**config.mk**
```make
export PLATFORM = ihp-sg13g2
export DESIGN_NAME = sddr_init_seq
export DESIGN_NICKNAME = d
export VERILOG_FILES = /design/src/rtl/sddr_init_seq.sv
export SDC_FILE = /design/constraint.sdc
export NUM_CORES = 1
export LEC_CHECK = 0
export BUFFER_PORTS_ARGS = -buffer_cell sg13g2_buf_2
export CAP_MARGIN = 20
export CORE_MARGIN = 35
export CORE_UTILIZATION = 45
export DETAILED_ROUTE_END_ITERATION = 7
export GPL_TIMING_DRIVEN = 0
export PLACE_DENSITY = 0.7
export SLEW_MARGIN = 10
export SYNTH_ARGS = -nofsm -noshare
export SYNTH_HDL_FRONTEND = slang
export SYNTH_SLANG_ARGS = --single-unit
```
**constraint.sdc**
```tcl
create_clock -name cpu_clock_i -period 1.6 [get_ports cpu_clock_i]
set_clock_uncertainty 0.2 [all_clocks]
set_input_delay 0.08 -clock cpu_clock_i [delete_from_list [all_inputs] [get_ports cpu_clock_i]]
set_output_delay 0.08 -clock cpu_clock_i [all_outputs]
set_load 0.03 [all_outputs]
```
**src/rtl/sddr_init_seq.sv**
```systemverilog
// ============================================================================
// Module   : sddr_init_seq
// Brief    : DDR power-up sequencer writing reset-state register 0x0000.
//            Optional ack timeout enabled by SDDR_INIT_TIMEOUT_EN.
// Revision : 1.0 - initial release
// ============================================================================
`default_nettype none

module sddr_init_seq #(
    parameter int T_RESET_CYCLES = 10000,
    parameter int T_CKE_CYCLES   = 25000,
    parameter int T_XPR_CYCLES   = 64,
    parameter int ACK_TIMEOUT    = 1024
) (
    input  logic        cpu_clock_i,
    input  logic        cpu_reset_n_i,
    input  logic        start_i,
    output logic        busy_o,
    output logic        done_o,
    output logic        error_o,
    output logic [1:0]  step_o,
    output logic        ctrl_cmd_valid_o,
    output logic [15:0] ctrl_cmd_address_o,
    output logic [31:0] ctrl_cmd_data_o,
    output logic        ctrl_cmd_write_o,
    input  logic        ctrl_cmd_ack_i
);

    localparam int c_MAX_RC  = (T_RESET_CYCLES > T_CKE_CYCLES) ? T_RESET_CYCLES : T_CKE_CYCLES;
    localparam int c_MAX_RCX = (c_MAX_RC > T_XPR_CYCLES) ? c_MAX_RC : T_XPR_CYCLES;
    localparam int c_MAX_ALL = (c_MAX_RCX > ACK_TIMEOUT) ? c_MAX_RCX : ACK_TIMEOUT;
    localparam int c_CNT_W   = $clog2(c_MAX_ALL + 1);

    localparam logic [2:0] c_ST_IDLE  = 3'd0;
    localparam logic [2:0] c_ST_ISSUE = 3'd1;
    localparam logic [2:0] c_ST_WAIT  = 3'd2;
    localparam logic [2:0] c_ST_DONE  = 3'd3;
    localparam logic [2:0] c_ST_ERROR = 3'd4;

    // Reset-state word: [0] ddr_reset_n [1] phy_reset_n [2] ctrl_reset [5] cke
    localparam logic [31:0] c_WORD0 = 32'h0000_0000;
    localparam logic [31:0] c_WORD1 = 32'h0000_0003;
    localparam logic [31:0] c_WORD2 = 32'h0000_0023;
    localparam logic [31:0] c_WORD3 = 32'h0000_0027;

    logic [2:0]         r_state;
    logic [1:0]         r_step;
    logic               r_valid;
    logic               r_busy;
    logic               r_done;
    logic [c_CNT_W-1:0] r_count;
    logic [c_CNT_W-1:0] w_delay_m1;
    logic [31:0]        w_word;
    logic               w_handshake;

    assign w_handshake = r_valid & ctrl_cmd_ack_i;

    // Counter is loaded with delay-1 so the next valid lands N cycles after the handshake.
    always_comb begin
        w_delay_m1 = '0;
        case (r_step)
            2'd0:    w_delay_m1 = c_CNT_W'(T_RESET_CYCLES - 1);
            2'd1:    w_delay_m1 = c_CNT_W'(T_CKE_CYCLES - 1);
            2'd2:    w_delay_m1 = c_CNT_W'(T_XPR_CYCLES - 1);
            default: w_delay_m1 = '0;
        endcase
    end

    always_comb begin
        w_word = c_WORD0;
        case (r_step)
            2'd0:    w_word = c_WORD0;
            2'd1:    w_word = c_WORD1;
            2'd2:    w_word = c_WORD2;
            default: w_word = c_WORD3;
        endcase
    end

`ifdef SDDR_INIT_TIMEOUT_EN
    logic               r_error;
    logic [c_CNT_W-1:0] r_to_cnt;

    always_ff @(posedge cpu_clock_i) begin
        if (!cpu_reset_n_i) begin
            r_error  <= 1'b0;
            r_to_cnt <= '0;
        end else begin
            case (r_state)
                c_ST_IDLE, c_ST_DONE, c_ST_ERROR: begin
                    if (start_i) begin
                        r_error  <= 1'b0;
                        r_to_cnt <= '0;
                    end
                end
                c_ST_ISSUE: begin
                    if (!w_handshake) begin
                        if (r_to_cnt == c_CNT_W'(ACK_TIMEOUT - 1)) begin
                            r_error <= 1'b1;
                        end else begin
                            r_to_cnt <= r_to_cnt + c_CNT_W'(1);
                        end
                    end
                end
                c_ST_WAIT: begin
                    r_to_cnt <= '0;
                end
                default: begin
                    r_to_cnt <= '0;
                end
            endcase
        end
    end

    wire w_timeout = (r_state == c_ST_ISSUE) && !w_handshake &&
                     (r_to_cnt == c_CNT_W'(ACK_TIMEOUT - 1));
    assign error_o = r_error;
`else
    wire w_timeout = 1'b0;
    assign error_o = 1'b0;
`endif

    always_ff @(posedge cpu_clock_i) begin
        if (!cpu_reset_n_i) begin
            r_state <= c_ST_IDLE;
            r_step  <= 2'd0;
            r_valid <= 1'b0;
            r_busy  <= 1'b0;
            r_done  <= 1'b0;
            r_count <= '0;
        end else begin
            case (r_state)
                c_ST_IDLE, c_ST_DONE, c_ST_ERROR: begin
                    if (start_i) begin
                        r_state <= c_ST_ISSUE;
                        r_step  <= 2'd0;
                        r_valid <= 1'b1;
                        r_busy  <= 1'b1;
                        r_done  <= 1'b0;
                    end
                end
                c_ST_ISSUE: begin
                    if (w_handshake) begin
                        r_valid <= 1'b0;
                        if (r_step == 2'd3) begin
                            r_state <= c_ST_DONE;
                            r_busy  <= 1'b0;
                            r_done  <= 1'b1;
                        end else begin
                            r_state <= c_ST_WAIT;
                            r_count <= w_delay_m1;
                        end
                    end else if (w_timeout) begin
                        r_state <= c_ST_ERROR;
                        r_valid <= 1'b0;
                        r_busy  <= 1'b0;
                    end
                end
                c_ST_WAIT: begin
                    if (r_count <= c_CNT_W'(1)) begin
                        r_state <= c_ST_ISSUE;
                        r_step  <= r_step + 2'd1;
                        r_valid <= 1'b1;
                        r_count <= '0;
                    end else begin
                        r_count <= r_count - c_CNT_W'(1);
                    end
                end
                default: begin
                    r_state <= c_ST_IDLE;
                    r_valid <= 1'b0;
                    r_busy  <= 1'b0;
                end
            endcase
        end
    end

    assign busy_o             = r_busy;
    assign done_o             = r_done;
    assign step_o             = r_step;
    assign ctrl_cmd_valid_o   = r_valid;
    assign ctrl_cmd_write_o   = r_valid;
    assign ctrl_cmd_address_o = 16'h0000;
    assign ctrl_cmd_data_o    = w_word;

endmodule

`default_nettype wire

```
==> summary.log, run 1 <==
qor: status.outcome finished clean
qor: finish.layout-drive-gt1-share 11.4%
qor: route.route.vias.total 1671
qor: critical_path.cp-start-kind flop
qor: yosys.synth_warnings 1
qor: route.detail_route.wirelength 7400 µm
qor: route.dr.first_iter.drc_count 58
qor: sta.fanout_violations 0
qor: sta.hold_violations 0
qor: route.vias_per_cell 5.02
qor: yosys.synth.top_cells.by_area sg13g2_dfrbpq_1 36%, sg13g2_buf_1 13%, sg13g2_a21oi_1 7.0%
qor: clock_tree.maximum_clock_insertion_buffer_count 2
qor: grt.groute.usage.overall 4.21%
qor: yosys.post_synth.cell_area_avg 12.7 µm²
qor: yosys.yosysSeqAreaShare 36.2%
qor: floorplanning.io_pins 59
qor: clock_tree.ctsRootBufferMaster sg13g2_buf_4
qor: clock_tree.clk_pin_slew_worst_paths 50 ps
qor: place.place.gp.congestion 0.539
qor: clock_tree.cts_sinks 22
qor: place.pre_cts_slack -18.8 ps
qor: route.post_route_ant_nets 0
qor: sta.unrepaired_setup_endpoints_after_global_routing false
qor: finish.areaGrowthSynthToFinish 28.1%
qor: sta.timing.final.setup_violations 0
qor: route.post-route-drc-count 0
qor: floorplanning.number_of_tapcells 0
qor: floorplanning.die_w 151 µm
qor: grt.first_pass_grt_wire_length 11100 µm
qor: sta.slew-limit-headroom 85.3%
qor: job.cap_viol_max_count 0
qor: critical_path.ff2ff_path_depth 5
qor: critical_path.critPathArrivalTime 1390 ps
qor: grt.via_count_of_the_first_global_routing_pass 1695
qor: critical_path.worst_reg2reg_startpoint r_count[1]$_SDFFE_PN0P_
qor: sta.final_max_slew_viol_count 0
qor: route.drt-wirelength-per-cell 22.2 µm
qor: yosys.netlist.area_leader.share 36.2%
qor: route.drt_pass1_iterations 4
qor: yosys.synth_area 2980 µm²
qor: floorplanning.floorplan.initialDensity 48.6%
qor: yosys.synth.largest_area_cell sg13g2_dfrbpq_1
qor: critical_path.cp_slowest_stage_delay 360 ps
qor: critical_path.cp-startpoint r_count[1]$_SDFFE_PN0P_
qor: critical_path.crit_chain nor4_2 -> nand4_1 -> or2_1 -> a21oi_1 -> nor3_1
qor: sta.final.period_utilization 95.0%
qor: sta.fmaxAchievable 658 MHz
qor: pwr.power.ir.vdd_worst 3.78 mV
qor: clock_tree.clock_tree_from_tritoncts built
qor: yosys.synth.lib_cells_used.distinct 33
qor: finish.nNetsFinal 337
qor: critical_path.worst_flop_to_flop_path_endpoint r_count[13]$_SDFFE_PN0P_
qor: floorplanning.die_area 22900 µm²
qor: yosys.synthesis.instances 235
qor: critical_path.timing.reg2reg.setup_slack 80 ps
qor: hold_path.hold_path.startpoint r_count[13]$_SDFFE_PN0P_
qor: critical_path.cp-end-kind flop
qor: grt.antenna_found_initial 0
qor: pwr.pwr_density_cell 365 nW/µm²
qor: floorplanning.fp.coreArea 6130 µm²
qor: hold_path.worst_hold_path.num_cells 2
qor: finish.fillers 355
qor: critical_path.crit_type reg -> reg
qor: finish.num_antenna_cells 0
qor: hold_path.endpoint_of_the_worst_hold_path r_count[13]$_SDFFE_PN0P_
qor: place.port-buffer-count 13
qor: critical_path.cp_max_fo 8
qor: finish.layout.core_utilization 62.2%
qor: critical_path.crit_slowest_cell sg13g2_nor4_2
qor: finish.final_area 3820 µm²
qor: pwr.finalPower 1390 µW
qor: grt.grt_max_degree 9
qor: finish.multiInputGateArea 1410 µm²
qor: pwr.static-leakage-power 0.158 µW
qor: yosys.synth_flop_type sg13g2_dfrbpq_1
qor: finish.layout.cells.most_common sg13g2_buf_1
qor: hold_path.holdCritPathClass reg -> reg
qor: grt.gr-total-overflow 0
qor: place.placedInstanceArea 3620 µm²
qor: sta.holdWs 110 ps
qor: yosys.synth-seq-cells 22
qor: floorplanning.num_rows 20
qor: floorplanning.die_h 151 µm
qor: place.dp_hpwl 5940 µm
qor: sta.layout_setup_ws 79.5 ps
qor: sta.transition_time_of_the_tightest_slew_check_pin 368 ps
qor: clock_tree.cts-buffers-inserted 5
qor: finish.most-common-layout-cells 55 x sg13g2_buf_1, 45 x sg13g2_tielo, 23 x sg13g2_a21oi_1
qor: finish.seq_area 1080 µm²
qor: sta.layout_min_cycle_time 1520 ps
qor: clock_tree.cts_htree_levels 2
qor: critical_path.worst-endpoint-required 1470 ps
qor: clock_tree.clk-insertion-delay-late 190 ps
## synth_stat cells (5+ instances only)
cell             count
sg13g2_buf_1        54
sg13g2_o21ai_1      22
sg13g2_or2_1         6
sg13g2_nor3_1        9
sg13g2_a22oi_1       5
sg13g2_nand3_1       7
sg13g2_nand2_1      12
sg13g2_nand2b_1     15
sg13g2_and2_1        5
sg13g2_nor2_1       11
sg13g2_dfrbpq_1     22
sg13g2_a21oi_1      23
sg13g2_inv_1         8
## worst max path at each step
stage,end,slack [ps],cells past startpoint
finish,r_count[13]$_SDFFE_PN0P_,80,5
global route,r_count[14]$_SDFFE_PN0P_,10,5
CTS,r_count[8]$_SDFFE_PN0P_,30,8
detailed placement,r_count[7]$_SDFFE_PN0P_,-20,9
global placement,r_count[10]$_SDFFE_PN0P_,50,5
floorplan,r_count[8]$_SDFFE_PN0P_,180,7
## metal layers
| layer | vias to the layer above | track usage [%] | wire length (µm) |
|---|---|---|---|
| Metal4 | 0 | 0 | 167 |
| Metal5 | - | 0 | 0 |
| Metal3 | 38 | 8.19 | 3850 |
| Metal1 | 902 | - | - |
| Metal2 | 731 | 8.66 | 3390 |
## stage by stage
| step | instances | setup TNS, ps |
|---|---|---|
| finish | 333 | 0 |
| CTS | 331 | 0 |
| global route | 333 | 0 |
| detailed placement | 320 | -32.8 |
| global placement | 313 | 0 |
| floorplan | 300 | 0 |
## flip-flops by register name, indices dropped and copies added (netlist names)
| register | cells |
|---|---|
| r_count | 15 |
| r_state | 2 |
| step_o | 2 |
| busy_o | 1 |
| ctrl_cmd_valid_o | 1 |
| done_o | 1 |
## final cells by class
| type | instances | share of cell area (%) |
|---|---|---|
| repair buffers | 26 | 6.99 |
| inverters | 8 | 1.14 |
| flip-flops and latches | 22 | 28.2 |
| multi-input cells | 145 | 36.9 |
| tie cells | 67 | 12.7 |
| plain buffers | 58 | 11.8 |
| clock inverters | 2 | 0.285 |
| clock buffers | 5 | 1.90 |
## critical path: cells and delay by family (launching register included)
kind,cells,cell delay [ps]
AO/OA/AOI/OAI,1,80
flip-flops,1,250
AND/OR/NAND/NOR,4,890
## cell families (layout without fill, tap and decap cells)
logic type | count (synthesis) | in the layout | share of synthesized area [%]
simple gates | 89 | 89 | 28.6
buf+inv | 66 | 99 | 16.5
compound gates | 55 | 55 | 17.8
flops | 22 | 22 | 36.2
other cells | 2 | 67 | 0.487
xor+xnor | 1 | 1 | 0.487
## power by group
group          switching, µW  total [µW]  internal [µW]
Clock                    127         246            119
Sequential              21.6         808            786
Combinational            217         339            121
Total                    366        1390           1030
## timing repair
action,4_1_cts,5_1_grt
setup buffers,0,2
resized for setup,1,7
hold buffers,4,0
endpoints found under the hold margin,10,0
endpoints found under the setup margin,6,14
pin swaps,0,3
No activity file was read; power rests on OpenSTA's default activity.
==> inputs of run 2 (changes only) <==
- PLACE_DENSITY: 0.7 -> 0.81
==> run 2 against run 1 <==
Sequential power about the same. Worst hold slack better by 8.9 ps. Wire length down 4.8%.
==> summary.log, run 2 (synthesized netlist as in run 1, its figures left out) <==
qor: clock_tree.cts-buffers-inserted 5
qor: route.route.vias.total 1657
qor: route.vias_per_cell 4.96
qor: sta.fanout_violations 0
qor: critical_path.crit_type reg -> reg
qor: route.drt_pass1_iterations 4
qor: grt.groute.usage.overall 4.01%
qor: critical_path.cp_max_fo 8
qor: grt.first_pass_grt_wire_length 10400 µm
qor: place.dp_hpwl 5820 µm
qor: finish.largest_register_ffs 15
qor: grt.via_count_of_the_first_global_routing_pass 1630
qor: finish.layout-drive-gt1-share 8.98%
qor: grt.gr-total-overflow 0
qor: place.place.gp.congestion 0.540
qor: hold_path.holdCritPathClass reg -> reg
qor: route.post-route-drc-count 0
qor: sta.unrepaired_setup_endpoints_after_global_routing false
qor: route.route.metal3.wl 3570 µm
qor: finish.regMostFlops r_count
qor: finish.multiInputGateArea 1400 µm²
qor: clock_tree.clk-insertion-delay-late 190 ps
qor: critical_path.cp-start-kind flop
qor: clock_tree.clk_pin_slew_worst_paths 40 ps
qor: finish.layout.cells.most_common sg13g2_buf_1
qor: floorplanning.die_w 151 µm
qor: critical_path.cpLargestDelayFamily simple AND/OR/NAND/NOR gates
qor: sta.final.period_utilization 95.0%
qor: sta.fmaxAchievable 658 MHz
qor: finish.fillers 345
qor: finish.most-common-layout-cells 63 x sg13g2_buf_1, 45 x sg13g2_tielo, 23 x sg13g2_a21oi_1
qor: sta.hold_violations 0
qor: pwr.power.ir.vdd_worst 3.66 mV
qor: sta.timing.final.setup_violations 0
qor: floorplanning.floorplan.initialDensity 48.6%
qor: finish.seq_area 1080 µm²
qor: floorplanning.num_rows 20
qor: finish.areaGrowthSynthToFinish 27.5%
qor: floorplanning.die_h 151 µm
qor: floorplanning.fp.coreArea 6130 µm²
qor: pwr.static-leakage-power 0.161 µW
qor: route.post_route_ant_nets 0
qor: finish.nNetsFinal 338
qor: sta.final_max_slew_viol_count 0
qor: grt.grt_max_degree 9
qor: route.drt-wirelength-per-cell 21.1 µm
qor: sta.fin_setup_tns 0 ps
qor: grt.antenna_found_initial 0
qor: critical_path.cp-end-kind flop
qor: place.port-buffer-count 13
qor: job.cap_viol_max_count 0
qor: clock_tree.maximum_clock_insertion_buffer_count 2
qor: critical_path.worst-endpoint-required 1460 ps
qor: place.place.detailed.instances 320
qor: critical_path.path_buf_inv 3
qor: sta.layout_min_cycle_time 1520 ps
qor: finish.num_antenna_cells 0
qor: sta.transition_time_of_the_tightest_slew_check_pin 333 ps
qor: critical_path.critPathArrivalTime 1380 ps
qor: critical_path.cp_slowest_stage_delay 190 ps
qor: critical_path.crit_chain buf_4 -> buf_1 -> nand2b_2 -> nor3_1 -> or2_1 -> buf_1 -> a21oi_1 -> nor3_1
qor: floorplanning.die_area 22900 µm²
qor: route.detail_route.wirelength 7050 µm
qor: status.outcome finished clean
qor: clock_tree.cts_htree_levels 2
qor: route.detail_route.wirelength.metal2 3190 µm
qor: clock_tree.ctsRootBufferMaster sg13g2_buf_4
qor: sta.slew-limit-headroom 86.7%
qor: clock_tree.clock_tree_from_tritoncts built
qor: route.route.metal4.wl 289 µm
qor: pwr.pwr_density_cell 365 nW/µm²
qor: floorplanning.io_pins 59
qor: route.dr.max_layer_used Metal4
qor: critical_path.crit_slowest_cell sg13g2_nor3_1
qor: finish.instances_no_fill 334
qor: floorplanning.number_of_tapcells 0
qor: route.dr.first_iter.drc_count 69
qor: clock_tree.cts_sinks 22
## run 2: cell count changes in the layout (fill, tap and decap cells not counted)
cell	before	now
sg13g2_buf_1	55	63
sg13g2_buf_2	22	16
sg13g2_buf_4	7	6
sg13g2_nor3_1	8	9
sg13g2_nor3_2	2	1
## run 2: path summary, 6_finish.rpt
kind / slack [ps] / end / cells after the start / startpoint
worst max register to register: 80 / r_count[8]$_SDFFE_PN0P_ / 8 / r_state[1]$_SDFFE_PN0P_
worst min-delay path: 120 / r_count[13]$_SDFFE_PN0P_ / 2 / r_count[13]$_SDFFE_PN0P_
worst max-delay path: 80 / r_count[8]$_SDFFE_PN0P_ / 8 / r_state[1]$_SDFFE_PN0P_
worst min register to register: 120 / r_count[13]$_SDFFE_PN0P_ / 2 / r_count[13]$_SDFFE_PN0P_
## run 2: timing repair
action | CTS | global route
hold buffers | 4 | 0
endpoints found under the setup margin | 0 | 8
setup buffers | 0 | 3
hold endpoints to repair | 10 | 0
gates resized for setup | 0 | 1
## run 2: worst reg2reg max path, stage delays in order, from the launching register on
cell and delay, ps:
sg13g2_dfrbpq_1 170, sg13g2_buf_4 70, sg13g2_buf_1 120, sg13g2_nand2b_2 180, sg13g2_nor3_1 190, sg13g2_or2_1 120, sg13g2_buf_1 150, sg13g2_a21oi_1 90
sg13g2_nor3_1 100
## run 2: routing by layer
metal,GRT usage [%],up-vias
Metal5,0,-
Metal4,0,0
Metal3,7.41,55
Metal2,8.74,692
Metal1,-,910
## run 2: final cells by class
type / count / share of cell area (%)
clock inverter: 2 / 0.287
tie: 67 / 12.8
buffer: 58 / 11.8
inverter: 8 / 1.15
clock buffer: 5 / 1.91
sequential: 22 / 28.4
multi-input combinational: 145 / 36.9
timing repair buffer: 27 / 6.78
## run 2: power by group
| group | internal (µW) | switching (µW) |
|---|---|---|
| Clock | 119 | 127 |
| Sequential | 786 | 21.4 |
| Combinational | 118 | 214 |
## run 2: stage by stage
| stage | setup WS, ps | area (µm²) | hold WS [ps] | total power (µW) | util, % |
|---|---|---|---|---|---|
| global route | 1.70 | 3800 | 128 | 1450 | 61.9 |
| finish | 80.3 | 3800 | 119 | 1390 | 61.9 |
| CTS | 40.0 | 3770 | 111 | 1370 | 61.4 |
| floorplan | 180 | 3450 | 7.92 | 1070 | - |
| global placement | 66.9 | 3570 | 89.3 | 1110 | 58.2 |
| detailed placement | 58.4 | 3620 | 97.7 | 1120 | 59.0 |
==> inputs of run 3 (changes only) <==
==> constraint.sdc (replaced) <==
create_clock -name cpu_clock_i -period 1.6 [get_ports cpu_clock_i]
set_clock_uncertainty 0.2 [all_clocks]
set_input_delay 0.16 -clock cpu_clock_i [delete_from_list [all_inputs] [get_ports cpu_clock_i]]
set_output_delay 0.16 -clock cpu_clock_i [all_outputs]
set_load 0.03 [all_outputs]
==> run 3 against run 2 <==
Wire length shrank 0.70%. Largest cell class unchanged. Final area is 1.3% lower. Highest routed layer is now Metal5. Critical path type unchanged. Worst hold slack lost 83 ps. Sequential cell count stayed put. Largest power group unchanged.
==> summary.log, run 3 (synthesized netlist as in run 1, its figures left out) <==
qor: sta.hold_violations 0
qor: place.port-buffer-count 13
qor: grt.groute.usage.overall 3.99%
qor: sta.fmaxAchievable 657 MHz
qor: clock_tree.clk_pin_slew_worst_paths 40 ps
qor: finish.most-common-layout-cells 63 x sg13g2_buf_1, 45 x sg13g2_tielo, 23 x sg13g2_a21oi_1
qor: hold_path.holdCritPathClass in -> reg
qor: clock_tree.cts_htree_levels 2
qor: sta.layout_min_cycle_time 1520 ps
qor: route.route.metal4.wl 278 µm
qor: floorplanning.number_of_tapcells 0
qor: floorplanning.die_w 151 µm
qor: critical_path.worst-endpoint-required 1460 ps
qor: pwr.power.ir.vdd_worst 3.66 mV
qor: route.detail_route.wirelength 7000 µm
qor: grt.grt_max_degree 9
qor: floorplanning.die_area 22900 µm²
qor: floorplanning.num_rows 20
qor: sta.holdWs 35.7 ps
qor: sta.final.period_utilization 95.2%
qor: sta.timing.final.setup_violations 0
qor: clock_tree.clock_tree_from_tritoncts built
qor: route.route.vias.total 1637
qor: critical_path.crit_type reg -> reg
qor: critical_path.cp_max_fo 8
qor: route.drt-wirelength-per-cell 21.2 µm
qor: pwr.pwr_density_cell 368 nW/µm²
qor: finish.regMostFlops r_count
qor: pwr.static-leakage-power 0.163 µW
qor: floorplanning.fp.coreArea 6130 µm²
qor: place.dp_hpwl 5820 µm
qor: clock_tree.ctsRootBufferMaster sg13g2_buf_4
qor: critical_path.cp-end-kind flop
qor: sta.slew-limit-headroom 86.9%
qor: grt.antenna_found_initial 0
qor: route.drt_pass1_iterations 4
qor: grt.first_pass_grt_wire_length 10300 µm
qor: critical_path.cp-start-kind flop
qor: floorplanning.die_h 151 µm
qor: sta.transition_time_of_the_tightest_slew_check_pin 330 ps
qor: finish.fillers 350
qor: floorplanning.floorplan.initialDensity 48.6%
qor: finish.layout-drive-gt1-share 9.06%
qor: critical_path.critPathArrivalTime 1390 ps
qor: route.detail_route.wirelength.metal2 3170 µm
qor: grt.via_count_of_the_first_global_routing_pass 1608
qor: clock_tree.maximum_clock_insertion_buffer_count 2
qor: sta.unrepaired_setup_endpoints_after_global_routing false
qor: critical_path.timing.reg2reg.setup_slack 80 ps
qor: sta.final_max_slew_viol_count 0
qor: floorplanning.io_pins 59
qor: route.route.metal3.wl 3540 µm
qor: clock_tree.clk-insertion-delay-late 190 ps
qor: route.vias_per_cell 4.95
qor: finish.largest_register_ffs 15
qor: status.outcome finished clean
qor: finish.nNetsFinal 335
qor: clock_tree.cts_sinks 22
qor: finish.num_antenna_cells 0
qor: finish.areaGrowthSynthToFinish 25.8%
qor: grt.gr-total-overflow 0
qor: sta.fin_setup_tns 0 ps
qor: route.post-route-drc-count 0
qor: job.cap_viol_max_count 0
qor: route.dr.first_iter.drc_count 64
qor: place.place.gp.congestion 0.540
qor: route.post_route_ant_nets 0
qor: sta.fanout_violations 0
qor: clock_tree.cts-buffers-inserted 5
qor: finish.layout.cells.most_common sg13g2_buf_1
==> run 3: report_power, final <==
part	internal (µW)	switching (µW)
clock network	119	127
registers	786	21.5
logic	113	213
total	1020	361
==> run 3: worst max-delay path, stage by stage, from the launching register on <==
cell	delay, ps
sg13g2_dfrbpq_1	170
sg13g2_buf_4	70
sg13g2_buf_1	120
sg13g2_nand2b_2	180
sg13g2_nor3_1	190
sg13g2_or2_1	120
sg13g2_buf_1	140
sg13g2_a21oi_1	90
sg13g2_nor3_1	100
==> run 3: what timing repair did <==
| item | 4_1_cts | 5_1_grt |
|---|---|---|
| gates resized for setup | 0 | 1 |
| setup buffers | 0 | 3 |
| hold endpoints to repair | 1 | 0 |
| setup endpoints to repair | 0 | 7 |
| hold buffers | 1 | 0 |
==> run 3: metal layers <==
| metal | part of all wire [%] | GRT usage, % | up-vias |
|---|---|---|---|
| Metal1 | - | - | 904 |
| Metal5 | 0.23 | 0 | - |
| Metal4 | 4.0 | 0 | 3 |
| Metal3 | 51 | 7.41 | 50 |
| Metal2 | 45 | 8.66 | 680 |
==> run 3: per-stage QoR <==
| step | instances | utilization, % | total power, µW | cell area, µm² | worst slack, ps |
|---|---|---|---|---|---|
| 2_1_floorplan | 300 | - | 1070 | 3450 | 180 |
| 3_3_place_gp | 313 | 58.2 | 1110 | 3570 | 66.9 |
| 3_5_place_dp | 320 | 59.0 | 1120 | 3620 | 58.4 |
| 4_1_cts | 328 | 60.7 | 1370 | 3720 | 40.0 |
| 5_1_grt | 331 | 61.1 | 1440 | 3750 | 23.4 |
| 6_report | 331 | 61.1 | 1380 | 3750 | 77.5 |
==> run 3: final timing paths <==
kind,startpoint,end,cells past startpoint
setup / recovery,r_state[1]$_SDFFE_PN0P_,r_count[8]$_SDFFE_PN0P_,8
hold / removal,cpu_reset_n_i,r_count[0]$_SDFFE_PN0P_,4
setup reg to reg,r_state[1]$_SDFFE_PN0P_,r_count[8]$_SDFFE_PN0P_,8
hold reg to reg,busy_o$_SDFFE_PN0P_,busy_o$_SDFFE_PN0P_,2
==> run 3: final cells by class <==
class                   instances  area [µm²]  area share [%]
tie cells                      67         486            13.0
multi-input cells             145        1400            37.4
inverters                       8        43.5            1.16
repair buffers                 24         209            5.57
plain buffers                  58         448            12.0
flip-flops and latches         22        1080            28.8
clock inverters                 2        10.9           0.290
clock buffers                   5        72.6            1.94
